The PDK used here is ASAP7 with modified .lib files: the timing, capacitance and power values were changed, while the .lef, .gds and wire RC files are unchanged. All results below are for the modified .lib, and differ from what the original PDK gives.

`src/rtl/seg7_scan_capture_pkg.sv`:
```
// Shared 7-segment definitions: glyph patterns (active-low, G..A) and capture FSM encodings.
// Pure constants and helpers; no latency, no flow control.
// The drive-side decoder imports the same glyph table so the two ends cannot drift.
package seg7_scan_capture_pkg;

   localparam logic [6:0] SEG_0 = 7'h40;
   localparam logic [6:0] SEG_1 = 7'h79;
   localparam logic [6:0] SEG_2 = 7'h24;
   localparam logic [6:0] SEG_3 = 7'h30;
   localparam logic [6:0] SEG_4 = 7'h19;
   localparam logic [6:0] SEG_5 = 7'h12;
   localparam logic [6:0] SEG_6 = 7'h02;
   localparam logic [6:0] SEG_7 = 7'h78;
   localparam logic [6:0] SEG_8 = 7'h00;
   localparam logic [6:0] SEG_9 = 7'h10;
   localparam logic [6:0] SEG_A = 7'h08;
   localparam logic [6:0] SEG_B = 7'h03;
   localparam logic [6:0] SEG_C = 7'h46;
   localparam logic [6:0] SEG_D = 7'h21;
   localparam logic [6:0] SEG_E = 7'h06;
   localparam logic [6:0] SEG_F = 7'h0E;

   localparam logic [1:0] SCAN   = 2'd0;
   localparam logic [1:0] SETTLE = 2'd1;
   localparam logic [1:0] HELD   = 2'd2;

   // {valid, index}: valid only when exactly one anode is driven low
   function automatic logic [2:0] an_select(input logic [3:0] an_n);
      logic [2:0] r;
      case (an_n)
         4'b1110: r = 3'b100;
         4'b1101: r = 3'b101;
         4'b1011: r = 3'b110;
         4'b0111: r = 3'b111;
         default: r = 3'b000;
      endcase
      return r;
   endfunction

endpackage

```
`src/rtl/seg7_pattern_decode.sv`:
```
// Segment pattern to hex nibble; flags patterns that are not one of the 16 glyphs.
// Combinational, zero latency; no flow control.
// Illegal patterns decode to nibble 0 with legal low.
module seg7_pattern_decode
   import seg7_scan_capture_pkg::*;
(
   input  logic [6:0] seg_n,
   output logic [3:0] nibble,
   output logic       legal
);

   always_comb begin
      nibble = 4'h0;
      legal  = 1'b1;
      case (seg_n)
         SEG_0: nibble = 4'h0;
         SEG_1: nibble = 4'h1;
         SEG_2: nibble = 4'h2;
         SEG_3: nibble = 4'h3;
         SEG_4: nibble = 4'h4;
         SEG_5: nibble = 4'h5;
         SEG_6: nibble = 4'h6;
         SEG_7: nibble = 4'h7;
         SEG_8: nibble = 4'h8;
         SEG_9: nibble = 4'h9;
         SEG_A: nibble = 4'hA;
         SEG_B: nibble = 4'hB;
         SEG_C: nibble = 4'hC;
         SEG_D: nibble = 4'hD;
         SEG_E: nibble = 4'hE;
         SEG_F: nibble = 4'hF;
         default: legal = 1'b0;
      endcase
   end

endmodule

```
`src/rtl/seg7_scan_capture.sv`:
```
// Reconstructs the 16-bit value shown on a multiplexed 4-digit common-anode display.
// Latency: pins stable STABLE_CYCLES+1 edges -> capture; frame_valid one cycle after 4th digit.
// No backpressure: passive monitor, outputs simply update per completed frame.
module seg7_scan_capture
   import seg7_scan_capture_pkg::*;
#(
   parameter int STABLE_CYCLES = 4
)(
   input  logic        clk,
   input  logic        rst,
   input  logic [3:0]  an_n,
   input  logic [6:0]  seg_n,
   output logic [15:0] value,
   output logic [3:0]  digit_err,
   output logic        frame_valid,
   output logic        busy
);

   localparam logic [7:0] STABLE_CNT = 8'(STABLE_CYCLES);

   logic [3:0]  s_an, p_an;
   logic [6:0]  s_seg, p_seg;
   logic [1:0]  state, state_nxt;
   logic [7:0]  cnt, cnt_nxt;
   logic [3:0]  mask, mask_nxt;
   logic [15:0] shadow;
   logic [3:0]  err_shadow;

   logic [2:0]  sel;
   logic        dig_vld;
   logic [1:0]  dig_idx;
   logic        changed;
   logic        capture;
   logic [3:0]  cap_bit;
   logic        frame_done;
   logic [3:0]  nibble;
   logic        legal;

   seg7_pattern_decode u_decode (
      .seg_n  (s_seg),
      .nibble (nibble),
      .legal  (legal)
   );

   assign sel        = an_select(s_an);
   assign dig_vld    = sel[2];
   assign dig_idx    = sel[1:0];
   assign changed    = (s_an != p_an) || (s_seg != p_seg);
   assign capture    = (state == SETTLE) && !changed && (cnt == STABLE_CNT);
   assign cap_bit    = capture ? (4'b0001 << dig_idx) : 4'b0000;
   assign frame_done = (mask == 4'b1111);
   // A capture landing on the completion edge belongs to the next frame
   assign mask_nxt   = frame_done ? cap_bit : (mask | cap_bit);

   always_comb begin
      state_nxt = state;
      cnt_nxt   = cnt;
      case (state)
         SCAN: begin
            if (dig_vld) begin
               state_nxt = SETTLE;
               cnt_nxt   = 8'd1;
            end
         end
         SETTLE: begin
            if (changed) begin
               if (dig_vld) cnt_nxt = 8'd1;
               else         state_nxt = SCAN;
            end else if (cnt == STABLE_CNT) begin
               state_nxt = HELD;
            end else if (cnt != 8'hFF) begin
               cnt_nxt = cnt + 8'd1;
            end
         end
         HELD: begin
            if (changed) begin
               if (dig_vld) begin
                  state_nxt = SETTLE;
                  cnt_nxt   = 8'd1;
               end else begin
                  state_nxt = SCAN;
               end
            end
         end
         default: state_nxt = SCAN;
      endcase
   end

   always_ff @(posedge clk) begin
      if (rst) begin
         s_an        <= 4'h0;
         s_seg       <= 7'h00;
         p_an        <= 4'h0;
         p_seg       <= 7'h00;
         state       <= SCAN;
         cnt         <= 8'd0;
         mask        <= 4'h0;
         shadow      <= 16'h0000;
         err_shadow  <= 4'h0;
         value       <= 16'h0000;
         digit_err   <= 4'h0;
         frame_valid <= 1'b0;
         busy        <= 1'b0;
      end else begin
         s_an        <= an_n;
         s_seg       <= seg_n;
         p_an        <= s_an;
         p_seg       <= s_seg;
         state       <= state_nxt;
         cnt         <= cnt_nxt;
         mask        <= mask_nxt;
         busy        <= |mask_nxt;
         frame_valid <= frame_done;
         if (frame_done) begin
            value     <= shadow;
            digit_err <= err_shadow;
         end
         if (capture) begin
            shadow[{dig_idx, 2'b00} +: 4] <= legal ? nibble : 4'h0;
            err_shadow[dig_idx]           <= ~legal;
         end
      end
   end

endmodule

```
`config.mk`:
```
export PLATFORM = asap7
export DESIGN_NAME = seg7_scan_capture
export DESIGN_NICKNAME = d
export VERILOG_FILES = /design/src/rtl/seg7_scan_capture_pkg.sv /design/src/rtl/seg7_pattern_decode.sv /design/src/rtl/seg7_scan_capture.sv
export SDC_FILE = /design/constraint.sdc
export NUM_CORES = 1
export LEC_CHECK = 0
export ABC_AREA = 1
export BC_NLDM_LIB_FILES = /design/modified/asap7sc7p5t_AO_RVT_FF_nldm_211120.lib /design/modified/asap7sc7p5t_INVBUF_RVT_FF_nldm_220122.lib /design/modified/asap7sc7p5t_OA_RVT_FF_nldm_211120.lib /design/modified/asap7sc7p5t_SIMPLE_RVT_FF_nldm_211120.lib /design/modified/asap7sc7p5t_SEQ_RVT_FF_nldm_220123.lib
export BUFFER_PORTS_ARGS = -buffer_cell BUFx2_ASAP7_75t_R
export CAP_MARGIN = 10
export CORE_MARGIN = 1
export CORE_UTILIZATION = 50
export CORNER = BC
export DETAILED_ROUTE_END_ITERATION = 12
export HOLD_SLACK_MARGIN = 12.0
export PLACE_DENSITY_LB_ADDON = 0.05
export SLEW_MARGIN = 10
export SYNTH_ARGS = -nofsm -noshare
export SYNTH_HDL_FRONTEND = slang
export SYNTH_SLANG_ARGS = --single-unit
```
`constraint.sdc`:
```
# times in ps, capacitances in fF
create_clock -name clk -period 242 [get_ports clk]
set_input_delay 12.1 -clock clk [delete_from_list [all_inputs] [get_ports clk]]
set_output_delay 12.1 -clock clk [all_outputs]
set_load 0.5 [all_outputs]
```
`asap7_excerpts/config.mk`:
```
# Excerpt of asap7/config.mk
# A value set with ?= is a default, which the design's own settings replace.
export DONT_USE_CELLS          = *x1p*_ASAP7* *xp*_ASAP7*
export DONT_USE_CELLS          += SDF* ICG*
export IO_PLACER_H             ?= M4
export IO_PLACER_V             ?= M5
export PLACE_DENSITY ?= 0.60
export MIN_ROUTING_LAYER       ?= M2
export MIN_CLK_ROUTING_LAYER   ?= M4
export MAX_ROUTING_LAYER       ?= M7
```
`asap7_excerpts/tech.lef`:
```
# Excerpt of asap7/lef/asap7_tech_1x_201209.lef
LAYER M2
  TYPE ROUTING ;
  DIRECTION HORIZONTAL ;
  WIDTH 0.018 ;
  PITCH 0.045 0.036 ;
END M2
LAYER M3
  TYPE ROUTING ;
  DIRECTION VERTICAL ;
  PITCH 0.036 ;
  WIDTH 0.018 ;
END M3
LAYER M4
  TYPE ROUTING ;
  DIRECTION HORIZONTAL ;
  PITCH 0.048 ;
  WIDTH 0.024 ;
END M4
LAYER M5
  TYPE ROUTING ;
  DIRECTION VERTICAL ;
  PITCH 0.048 ;
  WIDTH 0.024 ;
END M5
LAYER M6
  TYPE ROUTING ;
  DIRECTION HORIZONTAL ;
  PITCH 0.064 ;
  WIDTH 0.032 ;
END M6
LAYER M7
  TYPE ROUTING ;
  DIRECTION VERTICAL ;
  PITCH 0.064 ;
  WIDTH 0.032 ;
  TYPE ROUTING ;
  DIRECTION VERTICAL ;
END M7
# Excerpt of asap7/lef/asap7sc7p5t_28_R_1x_220121a.lef
SITE asap7sc7p5t
  CLASS CORE ;
  SIZE 0.054 BY 0.270 ;
END asap7sc7p5t
```
`asap7_excerpts/setRC.tcl`:
```
# Excerpt of asap7/setRC.tcl
# Resistance in kohm and capacitance in fF, per um of wire. Final timing uses extracted values instead.
set_layer_rc -layer M2 -resistance 4.62311E-02 -capacitance 1.84542E-01
set_layer_rc -layer M3 -resistance 3.63251E-02 -capacitance 1.53955E-01
set_layer_rc -layer M4 -resistance 2.03083E-02 -capacitance 1.89434E-01
set_layer_rc -layer M5 -resistance 1.93005E-02 -capacitance 1.71593E-01
set_layer_rc -layer M6 -resistance 1.18619E-02 -capacitance 1.76146E-01
set_layer_rc -layer M7 -resistance 1.25311E-02 -capacitance 1.47030E-01
set_wire_rc -signal -resistance 3.23151E-02 -capacitance 1.73323E-01
set_wire_rc -clock -resistance 5.13971E-02 -capacitance 1.44549E-01
```
`asap7_excerpts/modified/cells.lib`:
```
/* modified .lib (not the original values) */
/* An excerpt, not the whole library; the values are the modified ones that the flow read. Cells:
   for some kinds of gate, the type with the most instances after synthesis (run 1). Some cells of
   the worst setup path after layout (run 1) are included. Delay tables are given for some arcs of
   that path, cut to the rows and columns near its slews and loads. Further tables are examples,
   with their first few index points only. Units and nominal conditions, the same in each file, are
   given once. Everything else is left out. */
/* /design/modified/asap7sc7p5t_AO_RVT_FF_nldm_211120.lib (modified) */
library (asap7sc7p5t_AO_RVT_FF_nldm_211120) {
  delay_model : table_lookup;
  capacitive_load_unit (1,ff);
  leakage_power_unit : "1pW";
  time_unit : "1ps";
  voltage_unit : "1V";
  input_threshold_pct_fall : 50;
  input_threshold_pct_rise : 50;
  nom_voltage : 0.77;
  output_threshold_pct_fall : 50;
  output_threshold_pct_rise : 50;
  slew_lower_threshold_pct_fall : 10;
  slew_lower_threshold_pct_rise : 10;
  slew_upper_threshold_pct_fall : 90;
  slew_upper_threshold_pct_rise : 90;
  lu_table_template (delay_template_7x7_x1) {
    variable_1 : input_net_transition;
    variable_2 : total_output_net_capacitance;
  }
  power_lut_template (power_template_7x7_x1) {
    variable_1 : input_transition_time;
    variable_2 : total_output_net_capacitance;
  }
  cell (AOI21x1_ASAP7_75t_R) {
    area : 0.11664;
    leakage_power () {
      value : 209.253;
    }
    pin (Y) {
      direction : output;
      function : "(!A1 * !B) + (!A2 * !B)";
      max_capacitance : 23.04;
      timing () {
        related_pin : "A1";
        timing_sense : negative_unate;
        timing_type : combinational;
        cell_fall (delay_template_7x7_x1) {
          index_1 ("5, 10, 20");
          index_2 ("1.44, 2.88");
          values ( \
            "7.11195, 9.75247", \
            "8.41628, 11.0798", \
            "10.6263, 13.778" \
          );
        }
      }
      internal_power () {
        related_pin : "B";
        when : "(!A1 * !A2)";
        rise_power (power_template_7x7_x1) {
          index_1 ("5, 10");
          index_2 ("0.36, 0.72");
          values ( \
            "0.61712, 0.626206", \
            "0.606735, 0.611775" \
          );
        }
      }
    }
    pin (A1) {
      direction : input;
      capacitance : 1.14061;
    }
    pin (A2) {
      direction : input;
      capacitance : 1.00259;
    }
    pin (B) {
      direction : input;
      capacitance : 1.14229;
    }
  }
}
/* /design/modified/asap7sc7p5t_INVBUF_RVT_FF_nldm_220122.lib (modified) */
library (asap7sc7p5t_INVBUF_RVT_FF_nldm_211120) {
  lu_table_template (delay_template_7x7_x1) {
    variable_1 : input_net_transition;
    variable_2 : total_output_net_capacitance;
  }
  power_lut_template (power_template_7x7_x1) {
    variable_1 : input_transition_time;
    variable_2 : total_output_net_capacitance;
  }
  cell (BUFx2_ASAP7_75t_R) {
    area : 0.0729;
    leakage_power () {
      value : 202.66;
    }
    pin (Y) {
      direction : output;
      function : "A";
      max_capacitance : 92.16;
      timing () {
        related_pin : "A";
        timing_sense : positive_unate;
        timing_type : combinational;
        cell_rise (delay_template_7x7_x1) {
          index_1 ("5, 10, 20");
          index_2 ("1.44, 2.88");
          values ( \
            "14.1163, 16.6604", \
            "15.8125, 18.3501", \
            "18.8185, 21.3402" \
          );
        }
      }
    }
    pin (A) {
      direction : input;
      capacitance : 0.484715;
    }
  }
  cell (INVx1_ASAP7_75t_R) {
    area : 0.04374;
    leakage_power () {
      value : 77.9527;
    }
    pin (Y) {
      direction : output;
      function : "!A";
      max_capacitance : 46.08;
      timing () {
        related_pin : "A";
        timing_sense : negative_unate;
        timing_type : combinational;
        cell_rise (delay_template_7x7_x1) {
          index_1 ("5, 10, 20");
          index_2 ("0.72, 1.44, 2.88");
          values ( \
            "4.22141, 5.82654, 8.96965", \
            "5.42272, 7.19338, 10.3223", \
            "7.1228, 9.47477, 13.1809" \
          );
        }
      }
      internal_power () {
        related_pin : "A";
        rise_power (power_template_7x7_x1) {
          index_1 ("5, 10, 20");
          index_2 ("0.72, 1.44, 2.88");
          values ( \
            "0.223243, 0.22992, 0.235398", \
            "0.214945, 0.218963, 0.22303", \
            "0.217843, 0.219413, 0.220723" \
          );
        }
      }
    }
    pin (A) {
      direction : input;
      capacitance : 0.540136;
    }
  }
}
/* /design/modified/asap7sc7p5t_OA_RVT_FF_nldm_211120.lib (modified) */
library (asap7sc7p5t_OA_RVT_FF_nldm_211120) {
  lu_table_template (delay_template_7x7_x1) {
    variable_1 : input_net_transition;
    variable_2 : total_output_net_capacitance;
  }
  cell (OAI21x1_ASAP7_75t_R) {
    area : 0.11664;
    leakage_power () {
      value : 202.38;
    }
    pin (Y) {
      direction : output;
      function : "(!A1 * !A2) + (!B)";
      max_capacitance : 46.08;
      timing () {
        related_pin : "A2";
        timing_sense : negative_unate;
        timing_type : combinational;
        cell_rise (delay_template_7x7_x1) {
          index_1 ("10, 20, 40");
          index_2 ("5.76, 11.52");
          values ( \
            "23.2768, 38.9232", \
            "25.8804, 41.527", \
            "30.8096, 46.5005" \
          );
        }
      }
    }
    pin (A1) {
      direction : input;
      capacitance : 0.991368;
    }
    pin (A2) {
      direction : input;
      capacitance : 0.863136;
    }
    pin (B) {
      direction : input;
      capacitance : 1.10311;
    }
  }
}
/* /design/modified/asap7sc7p5t_SIMPLE_RVT_FF_nldm_211120.lib (modified) */
library (asap7sc7p5t_SIMPLE_RVT_FF_nldm_250407) {
  lu_table_template (delay_template_7x7) {
    variable_1 : input_net_transition;
    variable_2 : total_output_net_capacitance;
  }
  cell (AND2x2_ASAP7_75t_R) {
    area : 0.08748;
    cell_leakage_power : 129.773;
    leakage_power () {
      value : 129.773;
    }
    pin (Y) {
      direction : output;
      function : "(A * B)";
      max_capacitance : 92.16;
      timing () {
        related_pin : "B";
        timing_sense : positive_unate;
        timing_type : combinational;
        cell_fall (delay_template_7x7) {
          index_1 ("5, 10");
          index_2 ("1.44, 2.88");
          values ( \
            "13.0936, 15.2022", \
            "14.6372, 16.746" \
          );
        }
      }
    }
    pin (A) {
      direction : input;
      capacitance : 0.384558;
    }
    pin (B) {
      direction : input;
      capacitance : 0.392367;
    }
  }
  cell (NAND2x1_ASAP7_75t_R) {
    area : 0.08748;
    cell_leakage_power : 94.1994;
    leakage_power () {
      value : 94.1994;
    }
    pin (Y) {
      direction : output;
      function : "(!A) + (!B)";
      max_capacitance : 46.08;
      timing () {
        related_pin : "A";
        timing_sense : negative_unate;
        timing_type : combinational;
        cell_rise (delay_template_7x7) {
          index_1 ("5, 10");
          index_2 ("0.72, 1.44, 2.88");
          values ( \
            "11.3222, 14.2455, 19.928", \
            "13.7152, 16.656, 22.3771" \
          );
        }
      }
    }
    pin (A) {
      direction : input;
      capacitance : 0.906343;
    }
    pin (B) {
      direction : input;
      capacitance : 0.907662;
    }
  }
  cell (NOR2x1_ASAP7_75t_R) {
    area : 0.08748;
    cell_leakage_power : 116.058;
    leakage_power () {
      value : 116.058;
    }
    pin (Y) {
      direction : output;
      function : "(!A * !B)";
      max_capacitance : 46.08;
      timing () {
        related_pin : "A";
        timing_sense : negative_unate;
        timing_type : combinational;
        cell_fall (delay_template_7x7) {
          index_1 ("5, 10, 20");
          index_2 ("0.72, 1.44, 2.88");
          values ( \
            "9.19583, 11.5512, 16.0966", \
            "11.1865, 13.5651, 18.1376", \
            "14.2144, 17.2297, 22.2867" \
          );
        }
      }
    }
    pin (A) {
      direction : input;
      capacitance : 0.81708;
    }
    pin (B) {
      direction : input;
      capacitance : 0.828143;
    }
  }
  cell (NOR2x2_ASAP7_75t_R) {
    area : 0.1458;
    pin (Y) {
      direction : output;
      function : "(!A * !B)";
      max_capacitance : 92.16;
      timing () {
        related_pin : "B";
        timing_sense : negative_unate;
        timing_type : combinational;
        cell_rise (delay_template_7x7) {
          index_1 ("10, 20");
          index_2 ("1.44, 2.88");
          values ( \
            "9.87406, 12.645", \
            "12.2199, 15.8903" \
          );
        }
      }
    }
    pin (A) {
      direction : input;
      capacitance : 1.58123;
    }
    pin (B) {
      direction : input;
      capacitance : 1.66993;
    }
  }
  cell (OR4x1_ASAP7_75t_R) {
    area : 0.10206;
    cell_leakage_power : 122.922;
    leakage_power () {
      value : 122.922;
    }
    pin (Y) {
      direction : output;
      function : "(A) + (B) + (C) + (D)";
      max_capacitance : 46.08;
      timing () {
        related_pin : "A";
        timing_sense : positive_unate;
        timing_type : combinational;
        cell_rise (delay_template_7x7) {
          index_1 ("5, 10");
          index_2 ("0.72, 1.44, 2.88");
          values ( \
            "13.996, 16.8859, 22.3055", \
            "15.9958, 18.8891, 24.3246" \
          );
        }
      }
    }
    pin (A) {
      direction : input;
      capacitance : 0.578098;
    }
    pin (B) {
      direction : input;
      capacitance : 0.540008;
    }
    pin (C) {
      direction : input;
      capacitance : 0.538854;
    }
    pin (D) {
      direction : input;
      capacitance : 0.55479;
    }
  }
  cell (XOR2x2_ASAP7_75t_R) {
    area : 0.16038;
    cell_leakage_power : 228.694;
    leakage_power () {
      value : 228.694;
    }
    pin (Y) {
      direction : output;
      function : "(A * !B) + (!A * B)";
      max_capacitance : 92.16;
      timing () {
        related_pin : "B";
        timing_sense : non_unate;
        timing_type : combinational;
        cell_rise (delay_template_7x7) {
          index_1 ("10, 20, 40");
          index_2 ("1.44, 2.88, 5.76");
          values ( \
            "24.3764, 26.8971, 31.1874", \
            "27.2182, 29.7367, 34.0292", \
            "31.4699, 33.9771, 38.2641" \
          );
        }
      }
    }
    pin (A) {
      direction : input;
      capacitance : 0.677162;
    }
    pin (B) {
      direction : input;
      capacitance : 0.735583;
    }
  }
}
/* /design/modified/asap7sc7p5t_SEQ_RVT_FF_nldm_220123.lib (modified) */
library (asap7sc7p5t_SEQ_RVT_FF_nldm_220123) {
  lu_table_template (delay_template_7x7) {
    variable_1 : input_net_transition;
    variable_2 : total_output_net_capacitance;
  }
  power_lut_template (passive_power_template_7x1) {
    variable_1 : input_transition_time;
  }
  cell (DFFHQNx1_ASAP7_75t_R) {
    area : 0.2916;
    leakage_power () {
      value : 248.652;
    }
    pin (QN) {
      direction : output;
      function : "IQN";
      max_capacitance : 46.08;
      timing () {
        related_pin : "CLK";
        timing_sense : non_unate;
        timing_type : rising_edge;
        cell_rise (delay_template_7x7) {
          index_1 ("10, 20");
          index_2 ("1.44, 2.88, 5.76");
          values ( \
            "38.2331, 43.6315, 52.6772", \
            "40.8128, 46.204, 55.2309" \
          );
        }
      }
    }
    pin (CLK) {
      direction : input;
      capacitance : 0.495909;
      internal_power () {
        when : "(!D * !QN)";
        fall_power (passive_power_template_7x1) {
          index_1 ("5, 10");
          values ( \
            "0.94162, 0.934019" \
          );
        }
      }
    }
    pin (D) {
      direction : input;
      capacitance : 0.590282;
    }
    ff (IQN,IQNN) {
      clocked_on : "CLK";
      next_state : "!D";
    }
  }
}
```
(results with the modified .lib)
Yosys cells after proc, flatten, opt, wreduce, memory -nomap -nowiden. Index checks and enable logic that the tools add are counted.

Bits in registers: 78. Input port bits: 13. Logic and storage cells: 89.

Reductions and logical operators: 12. Shifts and indexed selects: 3. $lt $le $gt $ge: 2. Eq/ne operators: 32. Bitwise operators: 2. Add/sub/neg operators: 2. Multiplexer cells: 23.

Operators by type and width (number): $pmux 4 s15 (1); $mux 8 (5); $eq 7x7->1 const B (4); $pmux 8 s3 (1); $eq 7x5->1 const B (3); $eq 7x6->1 const B (3); $bwmux 16 (1); $eq 4x4->1 const B (4); $reduce_or 16->1 (1); $shift 4x6->16 const A (1); $shiftx 4x6->16 (1); $eq 7x2->1 const B (2); $eq 7x4->1 const B (2); $mux 4 (3); $pmux 3 s4 (1); $mux 2 (5); $add 8x1->8 const B (1); $eq 8x3->1 const B (1); $ne 8x8->1 const B (1); $reduce_and 4->1 (2); $eq 7x3->1 const B (1); $logic_not 7->1 (1); $ne 7x7->1 (1); $ne 3x2->1 const B (2); 22 further kinds (28).

Logic depth before layout (Yosys ltp). Gate-level depths: netlist (run 1).

Word-level depth: 9. Mapped depth: 11.

Cells and area by module. A second synthesis (run 1) with hierarchy kept.

Cell total of the unflattened synthesis: 541. Area, all modules: 65.027 um^2.

By module, submodules not included: seg7_scan_capture (times used 1, area each 58.568 um^2, cells each 480, sequential area each 22.745 um^2); seg7_pattern_decode (times used 1, area each 6.459 um^2, cells each 61, sequential area each 0.000 um^2).

Least setup slack after synthesis (run 1). Ideal clock, no wire load.

Kind: register to register. Start: register s_an[3]. End: register cnt[5]. Required time: 226.7 ps. Library setup time: 15.3 ps. Buffers on the path: 1. Slack: 28.7 ps. Arrival time: 198.0 ps. Stages on the path, launching flop included: 10. Period minus slack after synthesis: 213.3 ps. Cells stage by stage: DFFHQNx1 -> XOR2x2 -> NOR2x1 -> AND2x2 -> AND3x1 -> BUFx3 -> OAI21x1 -> AND2x4 -> AOI21x1 -> NOR2x2.

Word-level cells in the longest chain between the ends: 5.

RTL lines: from (decl) (RTL line seg7_scan_capture.sv:21) `logic [3:0] s_an, p_an;`; from (signal assigned) (RTL line seg7_scan_capture.sv:105) `s_an <= an_n;`; $eq 4x3->1 / $eq 4x4->1 (equally long branches) (RTL line seg7_scan_capture_pkg.sv:30) `case (an_n)`; $pmux 3 s4 (RTL line seg7_scan_capture_pkg.sv:30); $mux 8; $mux 8, on equally long branches; $pmux 8 s3 (RTL line seg7_scan_capture.sv:58) `case (state)`; to (signal assigned) (RTL line seg7_scan_capture.sv:110) `cnt <= cnt_nxt;`; to (decl) (RTL line seg7_scan_capture.sv:24) `logic [7:0] cnt, cnt_nxt;`.

Parallel ways exist; a longest one is shown, timed or not. The select of a mux whose other input is x is not followed. A chain may end at the register's enable or synchronous reset.

Worst setup path in the final report (run 1).
Start: register s_an[2]. End: register cnt[5].

The elaborated chain is that of the path after synthesis.

Use of the excerpt's cells after synthesis (run 1).
Instances and area: INVx1 (number 91, total area 3.980 um^2); DFFHQNx1 (number 78, total area 22.745 um^2); AOI21x1 (number 55, total area 6.415 um^2); AND2x2 (number 37, total area 3.237 um^2); NOR2x1 (number 37, total area 3.237 um^2); OAI21x1 (number 22, total area 2.566 um^2); XOR2x2 (number 16, total area 2.566 um^2); BUFx2 (number 13, total area 0.948 um^2); NOR2x2 (number 6, total area 0.875 um^2); NAND2x1 (number 3, total area 0.262 um^2); OR4x1 (number 1, total area 0.102 um^2); other types (20) (number 103, total area 12.787 um^2); total (number 462, total area 59.720 um^2).

Worst setup path after layout (run 1), arc by arc. With extracted wires. A load is pins plus wire; the timer also models wire resistance, so a delay can differ from the table's value at that load.

Kind: register to register. Clock arrival at the launching flip-flop: 49.5 ps.

Arcs: DFFHQNx1 (timing arc CLK to QN, edges rise to rise, wire delay to the input 0.0 ps, slew at the input 17.9 ps, load 4.18 fF, arc delay 49.6 ps, arrival at the output 99.1 ps); XOR2x2 (timing arc B to Y, edges rise to rise, wire delay to the input 0.3 ps, slew at the input 33.9 ps, load 1.49 fF, arc delay 30.2 ps, arrival at the output 129.6 ps); NOR2x1 (timing arc A to Y, edges rise to fall, wire delay to the input 0.1 ps, slew at the input 9.0 ps, load 0.43 fF, arc delay 9.8 ps, arrival at the output 139.6 ps); AND2x2 (timing arc B to Y, edges fall to fall, wire delay to the input 0.0 ps, slew at the input 9.5 ps, load 1.07 fF, arc delay 13.9 ps, arrival at the output 153.5 ps); AND3x1 (timing arc A to Y, edges fall to fall, wire delay to the input 0.0 ps, slew at the input 5.9 ps, load 7.03 fF, arc delay 23.5 ps, arrival at the output 177.1 ps); OAI21x1 (timing arc A2 to Y, edges fall to rise, wire delay to the input 0.9 ps, slew at the input 36.8 ps, load 9.80 fF, arc delay 40.4 ps, arrival at the output 218.3 ps); AND2x4 (timing arc B to Y, edges rise to rise, wire delay to the input 0.8 ps, slew at the input 70.0 ps, load 3.24 fF, arc delay 23.5 ps, arrival at the output 242.6 ps); AOI21x1 (timing arc A1 to Y, edges rise to fall, wire delay to the input 0.3 ps, slew at the input 9.8 ps, load 1.77 fF, arc delay 8.9 ps, arrival at the output 251.8 ps); NOR2x2 (timing arc B to Y, edges fall to rise, wire delay to the input 0.2 ps, slew at the input 12.5 ps, load 0.64 fF, arc delay 8.8 ps, arrival at the output 260.8 ps).

Arrival time: 260.8 ps. Required time: 280.7 ps. Slack: 19.9 ps.

(results with the modified .lib)
==> flow_results.xml, run 1 <==
<?xml version="1.0" encoding="UTF-8"?>
<metrics>
  <group name="timing">
    <metric name="tns" unit="ps">0</metric>
    <metric name="count_of_final_hold_check_violations" unit="">0</metric>
    <metric name="final.setup_skew" unit="ps">2.547</metric>
    <metric name="timing_worst_slew_pin_value" unit="ps">80.29</metric>
    <metric name="max_freq" unit="MHz">4502</metric>
    <metric name="timing.slew.headroom" unit="%">74.91</metric>
    <metric name="timing.final.max_slew_violations" unit="">0</metric>
    <metric name="fin_worst_hold_slack" unit="ps">14.65</metric>
    <metric name="finalWorstPathRequiredPeriod" unit="ps">222.1</metric>
    <metric name="rsz0062_at_grt" unit="">false</metric>
    <metric name="fin_crit_sh" unit="%">91.79</metric>
    <metric name="setup-violations-final" unit="">0</metric>
  </group>
  <group name="cells_and_area">
    <metric name="design.final.nets" unit="">556</metric>
    <metric name="post_route_cells_drive_above_1_share" unit="%">37.23</metric>
    <metric name="layout.cells.most_common_list" unit="">INVx1_ASAP7_75t_R, BUFx2_ASAP7_75t_R, DFFHQNx1_ASAP7_75t_R</metric>
    <metric name="finalNonFillerCells" unit="">628</metric>
    <metric name="mostFrequentLayoutCell" unit="">INVx1_ASAP7_75t_R</metric>
    <metric name="area.growth.synth_to_final" unit="%">14.14</metric>
    <metric name="num-fill-cells" unit="">629</metric>
    <metric name="antenna_cells_inserted" unit="">0</metric>
  </group>
  <group name="logic_synthesis">
    <metric name="compound_gate_portion_of_the_synthesized_area" unit="%">26.44</metric>
    <metric name="ys_warn_count" unit="">1</metric>
    <metric name="synth_xor_area_share" unit="%">4.590</metric>
    <metric name="ys_ff_latch" unit="">78</metric>
    <metric name="post_synth_num_cell_types" unit="">31</metric>
    <metric name="synth_comb_area_leader" unit="">compound AO/OA/AOI/OAI gates</metric>
    <metric name="post_synth_fa_ha_maj_area_fraction" unit="%">0</metric>
    <metric name="synth.yosys.seq_area_share" unit="%">38.09</metric>
    <metric name="synth.net_count" unit="">475</metric>
    <metric name="synthesis.area" unit="µm²">59.72</metric>
    <metric name="synthSimpleGateAreaFrac" unit="%">19.63</metric>
    <metric name="synth_largest_area_cell" unit="">DFFHQNx1_ASAP7_75t_R</metric>
    <metric name="synth.area.top_cells" unit="">DFFHQNx1_ASAP7_75t_R, AOI21x1_ASAP7_75t_R, INVx1_ASAP7_75t_R</metric>
    <metric name="syn_area_per_cell" unit="µm²">0.1293</metric>
    <metric name="syn_inst" unit="">462</metric>
    <metric name="synthDominantCellAreaShare" unit="%">38.09</metric>
  </group>
  <group name="route">
    <metric name="post_drt_via_cell_ratio" unit="">5.978</metric>
    <metric name="routed_wire_length_per_instance" unit="µm">1.417</metric>
    <metric name="detail_route.drc_violations" unit="">0</metric>
    <metric name="ant_nets" unit="">0</metric>
    <metric name="totalWireLength" unit="µm">890</metric>
    <metric name="route.vias.total" unit="">3754</metric>
    <metric name="first_iter_violations" unit="">60</metric>
    <metric name="1st_pass_router_iterations" unit="">2</metric>
  </group>
  <group name="grt">
    <metric name="grt_max_degree" unit="">46</metric>
    <metric name="global_route.usage.total" unit="%">7.043</metric>
    <metric name="via_count_of_the_first_global_routing_pass" unit="">3713</metric>
    <metric name="first_pass_grt_wire_length" unit="µm">1542</metric>
    <metric name="globalRouteOverflowTotal" unit="">0</metric>
  </group>
  <group name="placement">
    <metric name="hpwlAfterDp" unit="µm">652.2</metric>
    <metric name="place.detailed.instances" unit="">566</metric>
    <metric name="placement.io_buffers" unit="">34</metric>
    <metric name="place.gp.congestion" unit="">0.5383</metric>
  </group>
  <group name="clock_tree">
    <metric name="hold_buffers" unit="">46</metric>
    <metric name="cts_setup_buffers" unit="">0</metric>
    <metric name="cts_max_path_buffers" unit="">2</metric>
    <metric name="worstSkewPairLatency" unit="ps">51</metric>
    <metric name="cts.repair.resized" unit="">0</metric>
    <metric name="tritoncts.num_buffers" unit="">9</metric>
    <metric name="clockRootBuffer" unit="">BUFx4_ASAP7_75t_R</metric>
    <metric name="clk_transition_reported_paths" unit="ps">19</metric>
    <metric name="tritoncts" unit="">done</metric>
    <metric name="tritoncts_num_sinks" unit="">78</metric>
    <metric name="h-tree-depth" unit="">3</metric>
  </group>
  <group name="power_and_ir_drop">
    <metric name="cellLeakagePower" unit="nW">87.58</metric>
    <metric name="fin_total_pwr" unit="mW">1.051</metric>
    <metric name="pwr_density_cell" unit="nW/µm²">15420</metric>
    <metric name="ir_worst_vdd" unit="mV">5.893</metric>
  </group>
  <group name="worst_setup_path">
    <metric name="critical_path_arrival" unit="ps">261</metric>
    <metric name="crit_required" unit="ps">281</metric>
    <metric name="rrSetupSlack" unit="ps">20</metric>
    <metric name="worstSetupStartpointType" unit="">flip-flop</metric>
    <metric name="crit_path_max_fanout" unit="">9</metric>
    <metric name="critical_path.top_delay_family" unit="">simple AND/OR/NAND/NOR gates</metric>
    <metric name="worstPathCellList" unit="">XOR2x2 &gt; NOR2x1 &gt; AND2x2 &gt; AND3x1 &gt; OAI21x1 &gt; AND2x4 &gt; AOI21x1 &gt; NOR2x2</metric>
    <metric name="cp.buffers_inverters" unit="">0</metric>
    <metric name="worst_setup_path_type" unit="">flip-flop to flip-flop</metric>
    <metric name="worst_path_largest_cell_delay" unit="ps">50</metric>
    <metric name="critical_path.slowest_cell" unit="">DFFHQNx1_ASAP7_75t_R</metric>
    <metric name="crit_path_end_kind" unit="">flip-flop</metric>
  </group>
  <group name="hold_path">
    <metric name="min-delay-path-class" unit="">primary input to flip-flop</metric>
  </group>
  <group name="die">
    <metric name="floorplan.initialDensity" unit="%">50.95</metric>
    <metric name="dieWidth" unit="µm">12.93</metric>
    <metric name="floorplan.die.height" unit="µm">12.93</metric>
    <metric name="die-area" unit="µm²">167.1</metric>
    <metric name="core_area" unit="µm²">117.2</metric>
    <metric name="ioPinCount" unit="">35</metric>
    <metric name="floorplan.rows" unit="">40</metric>
  </group>
  <group name="status">
    <metric name="outcome" unit="">finished clean</metric>
  </group>
  <group name="flow_run">
    <metric name="cap_viol_max_count" unit="">0</metric>
  </group>
</metrics>
-- worst paths after layout --
kind / from / to / depth (start not counted)
hold / removal: rst / state[0] / 4
hold reg to reg: cnt[0] / cnt[0] / 1
setup / recovery: s_an[2] / cnt[5] / 8
setup reg to reg: s_an[2] / cnt[5] / 8
-- cells in the mapped netlist --
cell type / instances
AND2x2_ASAP7_75t_R: 37
AND2x4_ASAP7_75t_R: 1
AND3x1_ASAP7_75t_R: 31
AND3x4_ASAP7_75t_R: 1
AND4x1_ASAP7_75t_R: 5
AND4x2_ASAP7_75t_R: 1
AO21x1_ASAP7_75t_R: 3
AO31x2_ASAP7_75t_R: 8
AOI211x1_ASAP7_75t_R: 8
AOI21x1_ASAP7_75t_R: 55
AOI22x1_ASAP7_75t_R: 7
BUFx12f_ASAP7_75t_R: 2
BUFx2_ASAP7_75t_R: 13
BUFx3_ASAP7_75t_R: 4
BUFx4_ASAP7_75t_R: 1
BUFx4f_ASAP7_75t_R: 1
BUFx5_ASAP7_75t_R: 1
BUFx6f_ASAP7_75t_R: 4
DFFHQNx1_ASAP7_75t_R: 78
INVx1_ASAP7_75t_R: 91
NAND2x1_ASAP7_75t_R: 3
NAND3x1_ASAP7_75t_R: 1
NOR2x1_ASAP7_75t_R: 37
NOR2x2_ASAP7_75t_R: 6
NOR3x1_ASAP7_75t_R: 1
OA211x2_ASAP7_75t_R: 1
OA21x2_ASAP7_75t_R: 21
OAI21x1_ASAP7_75t_R: 22
OR4x1_ASAP7_75t_R: 1
XOR2x1_ASAP7_75t_R: 1
XOR2x2_ASAP7_75t_R: 16
-- report_power, final --
group / internal (mW) / total [mW] / switching (mW)
combinational: 0.0688 / 0.115 / 0.0463
clock: 0.140 / 0.301 / 0.161
sequential: 0.630 / 0.634 / 0.00462
total: 0.839 / 1.05 / 0.212
-- state kept, by name (all words and copies together) (netlist names) --
signal       count
s_an             4
frame_valid      1
p_an             4
value           16
p_seg            7
mask             4
digit_err        4
state            2
err_shadow       4
busy             1
cnt              8
s_seg            7
shadow          16
-- worst reg2reg max path, stage by stage (launching register included) --
cell and delay (ps):
DFFHQNx1_ASAP7_75t_R 50, XOR2x2_ASAP7_75t_R 31, NOR2x1_ASAP7_75t_R 10, AND2x2_ASAP7_75t_R 14
AND3x1_ASAP7_75t_R 24, OAI21x1_ASAP7_75t_R 41, AND2x4_ASAP7_75t_R 24, AOI21x1_ASAP7_75t_R 9
NOR2x2_ASAP7_75t_R 9
-- layout make-up --
class	count	area, µm²	share of cell area, %
clock buffers	11	1.123	1.647
clock inverters	5	0.3791	0.5561
inverters	91	3.980	5.840
multi-input cells	267	30.25	44.39
flip-flops and latches	78	22.74	33.37
well taps	80	2.333	3.422
repair buffers	96	7.348	10.78
-- cells by family after synthesis --
family | Yosys count
buffers and inverters | 117
flip-flops | 78
XOR/XNOR | 17
AND/OR/NAND/NOR | 125
AO/OA/AOI/OAI | 125
-- through the flow --
stage,utilization (%),setup slack (ps),instance area (µm²)
CTS,58.15,19.45,68.16
global placement,54.01,24.23,63.31
detailed placement,54.01,21.67,63.31
finish,58.15,19.87,68.16
floorplan,-,28.72,59.72
global route,58.15,8.533,68.16
-- per-layer routing --
layer	vias to the layer above	routed length [µm]	GRT usage, %
M1	1629	-	-
M2	2003	388	15.33
M3	94	427	14.10
M4	28	46	2.213
M5	0	28	2.857
M6	0	0	0
M7	-	0	0
Power figures use the tool's default switching activity.
==> run 2, diff against run 1 <==
Settings changed: BUFFER_PORTS_ARGS -buffer_cell BUFx2_ASAP7_75t_R to -buffer_cell BUFx4_ASAP7_75t_R, REMOVE_ABC_BUFFERS set to 1.
(results with the modified .lib)
==> flow_results.xml, run 2 (synthesized netlist as in run 1, its figures left out) <==
<?xml version="1.0" encoding="UTF-8"?>
<metrics>
  <group name="status">
    <metric name="outcome" unit="">finished clean</metric>
  </group>
  <group name="power_and_ir_drop">
    <metric name="share_of_power_burned_in_registers" unit="%">60.0</metric>
    <metric name="fin_total_pwr" unit="mW">1.057</metric>
    <metric name="comb_power_share" unit="%">10.8</metric>
    <metric name="clock_network_power_share" unit="%">29.2</metric>
    <metric name="power_report.internal_total" unit="µW">834.5</metric>
    <metric name="ir_worst_vdd" unit="mV">6.166</metric>
    <metric name="pwr_density_cell" unit="nW/µm²">15470</metric>
    <metric name="switching_share_of_total_power" unit="%">21.02</metric>
    <metric name="net-switching-power" unit="µW">222.1</metric>
    <metric name="cellLeakagePower" unit="nW">89.39</metric>
  </group>
  <group name="worst_setup_path">
    <metric name="critical_path_arrival" unit="ps">263</metric>
    <metric name="cp.buffers_inverters" unit="">0</metric>
    <metric name="rrSetupSlack" unit="ps">18</metric>
    <metric name="critical_path.slowest_cell" unit="">DFFHQNx1_ASAP7_75t_R</metric>
    <metric name="worstPathCellList" unit="">XOR2x2 &gt; NOR2x1 &gt; AND2x2 &gt; AND3x1 &gt; OAI21x1 &gt; AND2x4 &gt; AOI21x1 &gt; NOR2x2</metric>
    <metric name="crit_required" unit="ps">281</metric>
    <metric name="worstSetupStartpointType" unit="">flip-flop</metric>
    <metric name="worst_path_largest_cell_delay" unit="ps">49</metric>
    <metric name="critical_path.top_delay_family" unit="">simple AND/OR/NAND/NOR gates</metric>
    <metric name="worst_setup_path_type" unit="">flip-flop to flip-flop</metric>
    <metric name="crit_path_max_fanout" unit="">9</metric>
    <metric name="crit_path_end_kind" unit="">flip-flop</metric>
  </group>
  <group name="cells_and_area">
    <metric name="final_core_util" unit="%">58.28</metric>
    <metric name="finalInstanceArea" unit="µm²">68.32</metric>
    <metric name="post_route_cells_drive_above_1_share" unit="%">35.82</metric>
    <metric name="antenna_cells_inserted" unit="">0</metric>
    <metric name="layout_top_registers" unit="">shadow (16), value (16), cnt (8)</metric>
    <metric name="layout.cells.most_common_list" unit="">INVx1_ASAP7_75t_R, DFFHQNx1_ASAP7_75t_R, AOI21x1_ASAP7_75t_R</metric>
    <metric name="design.final.nets" unit="">544</metric>
    <metric name="finalNonFillerCells" unit="">616</metric>
    <metric name="mostFrequentLayoutCell" unit="">INVx1_ASAP7_75t_R</metric>
    <metric name="area.growth.synth_to_final" unit="%">14.40</metric>
  </group>
  <group name="clock_tree">
    <metric name="worstSkewPairLatency" unit="ps">51</metric>
    <metric name="tritoncts.num_buffers" unit="">9</metric>
    <metric name="tritoncts_num_sinks" unit="">78</metric>
    <metric name="cts_max_path_buffers" unit="">2</metric>
    <metric name="clk_transition_reported_paths" unit="ps">20</metric>
    <metric name="clockRootBuffer" unit="">BUFx4_ASAP7_75t_R</metric>
    <metric name="h-tree-depth" unit="">3</metric>
    <metric name="tritoncts" unit="">done</metric>
  </group>
  <group name="timing">
    <metric name="setup-violations-final" unit="">0</metric>
    <metric name="finalWorstPathRequiredPeriod" unit="ps">223.9</metric>
    <metric name="max_freq" unit="MHz">4465</metric>
    <metric name="rsz0062_at_grt" unit="">false</metric>
    <metric name="timing.final.ws_setup" unit="ps">18.06</metric>
    <metric name="timing.slew.headroom" unit="%">70.58</metric>
    <metric name="timing.final.max_slew_violations" unit="">0</metric>
    <metric name="fin_crit_sh" unit="%">92.54</metric>
    <metric name="final.setup_skew" unit="ps">2.693</metric>
    <metric name="timing_worst_slew_pin_value" unit="ps">94.15</metric>
    <metric name="fin_worst_hold_slack" unit="ps">15.08</metric>
    <metric name="tns" unit="ps">0</metric>
    <metric name="count_of_final_hold_check_violations" unit="">0</metric>
  </group>
  <group name="die">
    <metric name="dieWidth" unit="µm">12.93</metric>
    <metric name="ioPinCount" unit="">35</metric>
    <metric name="floorplan.initialDensity" unit="%">50.95</metric>
    <metric name="core_area" unit="µm²">117.2</metric>
    <metric name="die-area" unit="µm²">167.1</metric>
    <metric name="floorplan.rows" unit="">40</metric>
    <metric name="floorplan.die.height" unit="µm">12.93</metric>
  </group>
  <group name="hold_path">
    <metric name="min-delay-path-class" unit="">primary input to flip-flop</metric>
  </group>
  <group name="route">
    <metric name="route.vias.total" unit="">3645</metric>
    <metric name="1st_pass_router_iterations" unit="">3</metric>
    <metric name="ant_nets" unit="">0</metric>
    <metric name="detail_route.drc_violations" unit="">0</metric>
    <metric name="routed_wire_length_per_instance" unit="µm">1.432</metric>
    <metric name="post_drt_via_cell_ratio" unit="">5.917</metric>
    <metric name="first_iter_violations" unit="">43</metric>
    <metric name="totalWireLength" unit="µm">882</metric>
  </group>
  <group name="placement">
    <metric name="hpwlAfterDp" unit="µm">653.5</metric>
    <metric name="cell_area_placed" unit="µm²">64.21</metric>
    <metric name="pre_cts_slack" unit="ps">22.99</metric>
    <metric name="placement.io_buffers" unit="">34</metric>
    <metric name="place.gp.congestion" unit="">0.5522</metric>
    <metric name="place.detailed.instances" unit="">565</metric>
  </group>
  <group name="grt">
    <metric name="via_count_of_the_first_global_routing_pass" unit="">3548</metric>
    <metric name="first_pass_grt_wire_length" unit="µm">1527</metric>
    <metric name="globalRouteOverflowTotal" unit="">0</metric>
    <metric name="grt_max_degree" unit="">42</metric>
    <metric name="global_route.usage.total" unit="%">7.039</metric>
  </group>
  <group name="flow_run">
    <metric name="cap_viol_max_count" unit="">0</metric>
  </group>
</metrics>
## run 2: worst paths after layout
kind	start	end	cells after the start
max	s_seg[3]	cnt[5]	8
min reg2reg	cnt[0]	cnt[0]	1
min	seg_n[3]	s_seg[3]	5
max reg2reg	s_seg[3]	cnt[5]	8
## run 2: area by class of cell
class / count / area [µm²]
clock buffers: 10 / 1.021
clock inverters: 6 / 0.5395
fillers: 644 / 48.90
inverters: 91 / 3.980
multi-input cells: 267 / 30.25
flip-flops and latches: 78 / 22.74
well taps: 80 / 2.333
repair buffers: 84 / 7.450
## run 2: repair_timing
item / in CTS / in global routing
hold endpoints to repair: 31 / 0
resized for setup: 0 / 0
setup buffers: 0 / 0
hold buffers: 35 / 0
## run 2: worst register-to-register path: cells and delay by family (launching register included)
| kind | cells | stage delay, ps |
|---|---|---|
| and+or+nand+nor | 5 | 82 |
| AOI/OAI and AO/OA | 2 | 51 |
| DFF | 1 | 49 |
| xor gates and xnor gates | 1 | 29 |
## run 2: power by group through the flow
stage / clock (mW) / sequential [mW] / combinational, mW
floorplan: 0 / 0.660 / 0.0733
finish: 0.309 / 0.634 / 0.114
global placement: 0 / 0.658 / 0.101
detailed placement: 0 / 0.659 / 0.101
global route: 0.329 / 0.634 / 0.119
CTS: 0.315 / 0.634 / 0.114
## run 2: routing by layer
layer / share of wire (%) / GRT usage, % / routed length, µm
M6: 0 / 0 / 0
M4: 5.2 / 2.670 / 46
M7: 0 / 0 / 0
M2: 42 / 15.38 / 373
M5: 3.9 / 2.783 / 34
M3: 48 / 13.75 / 427
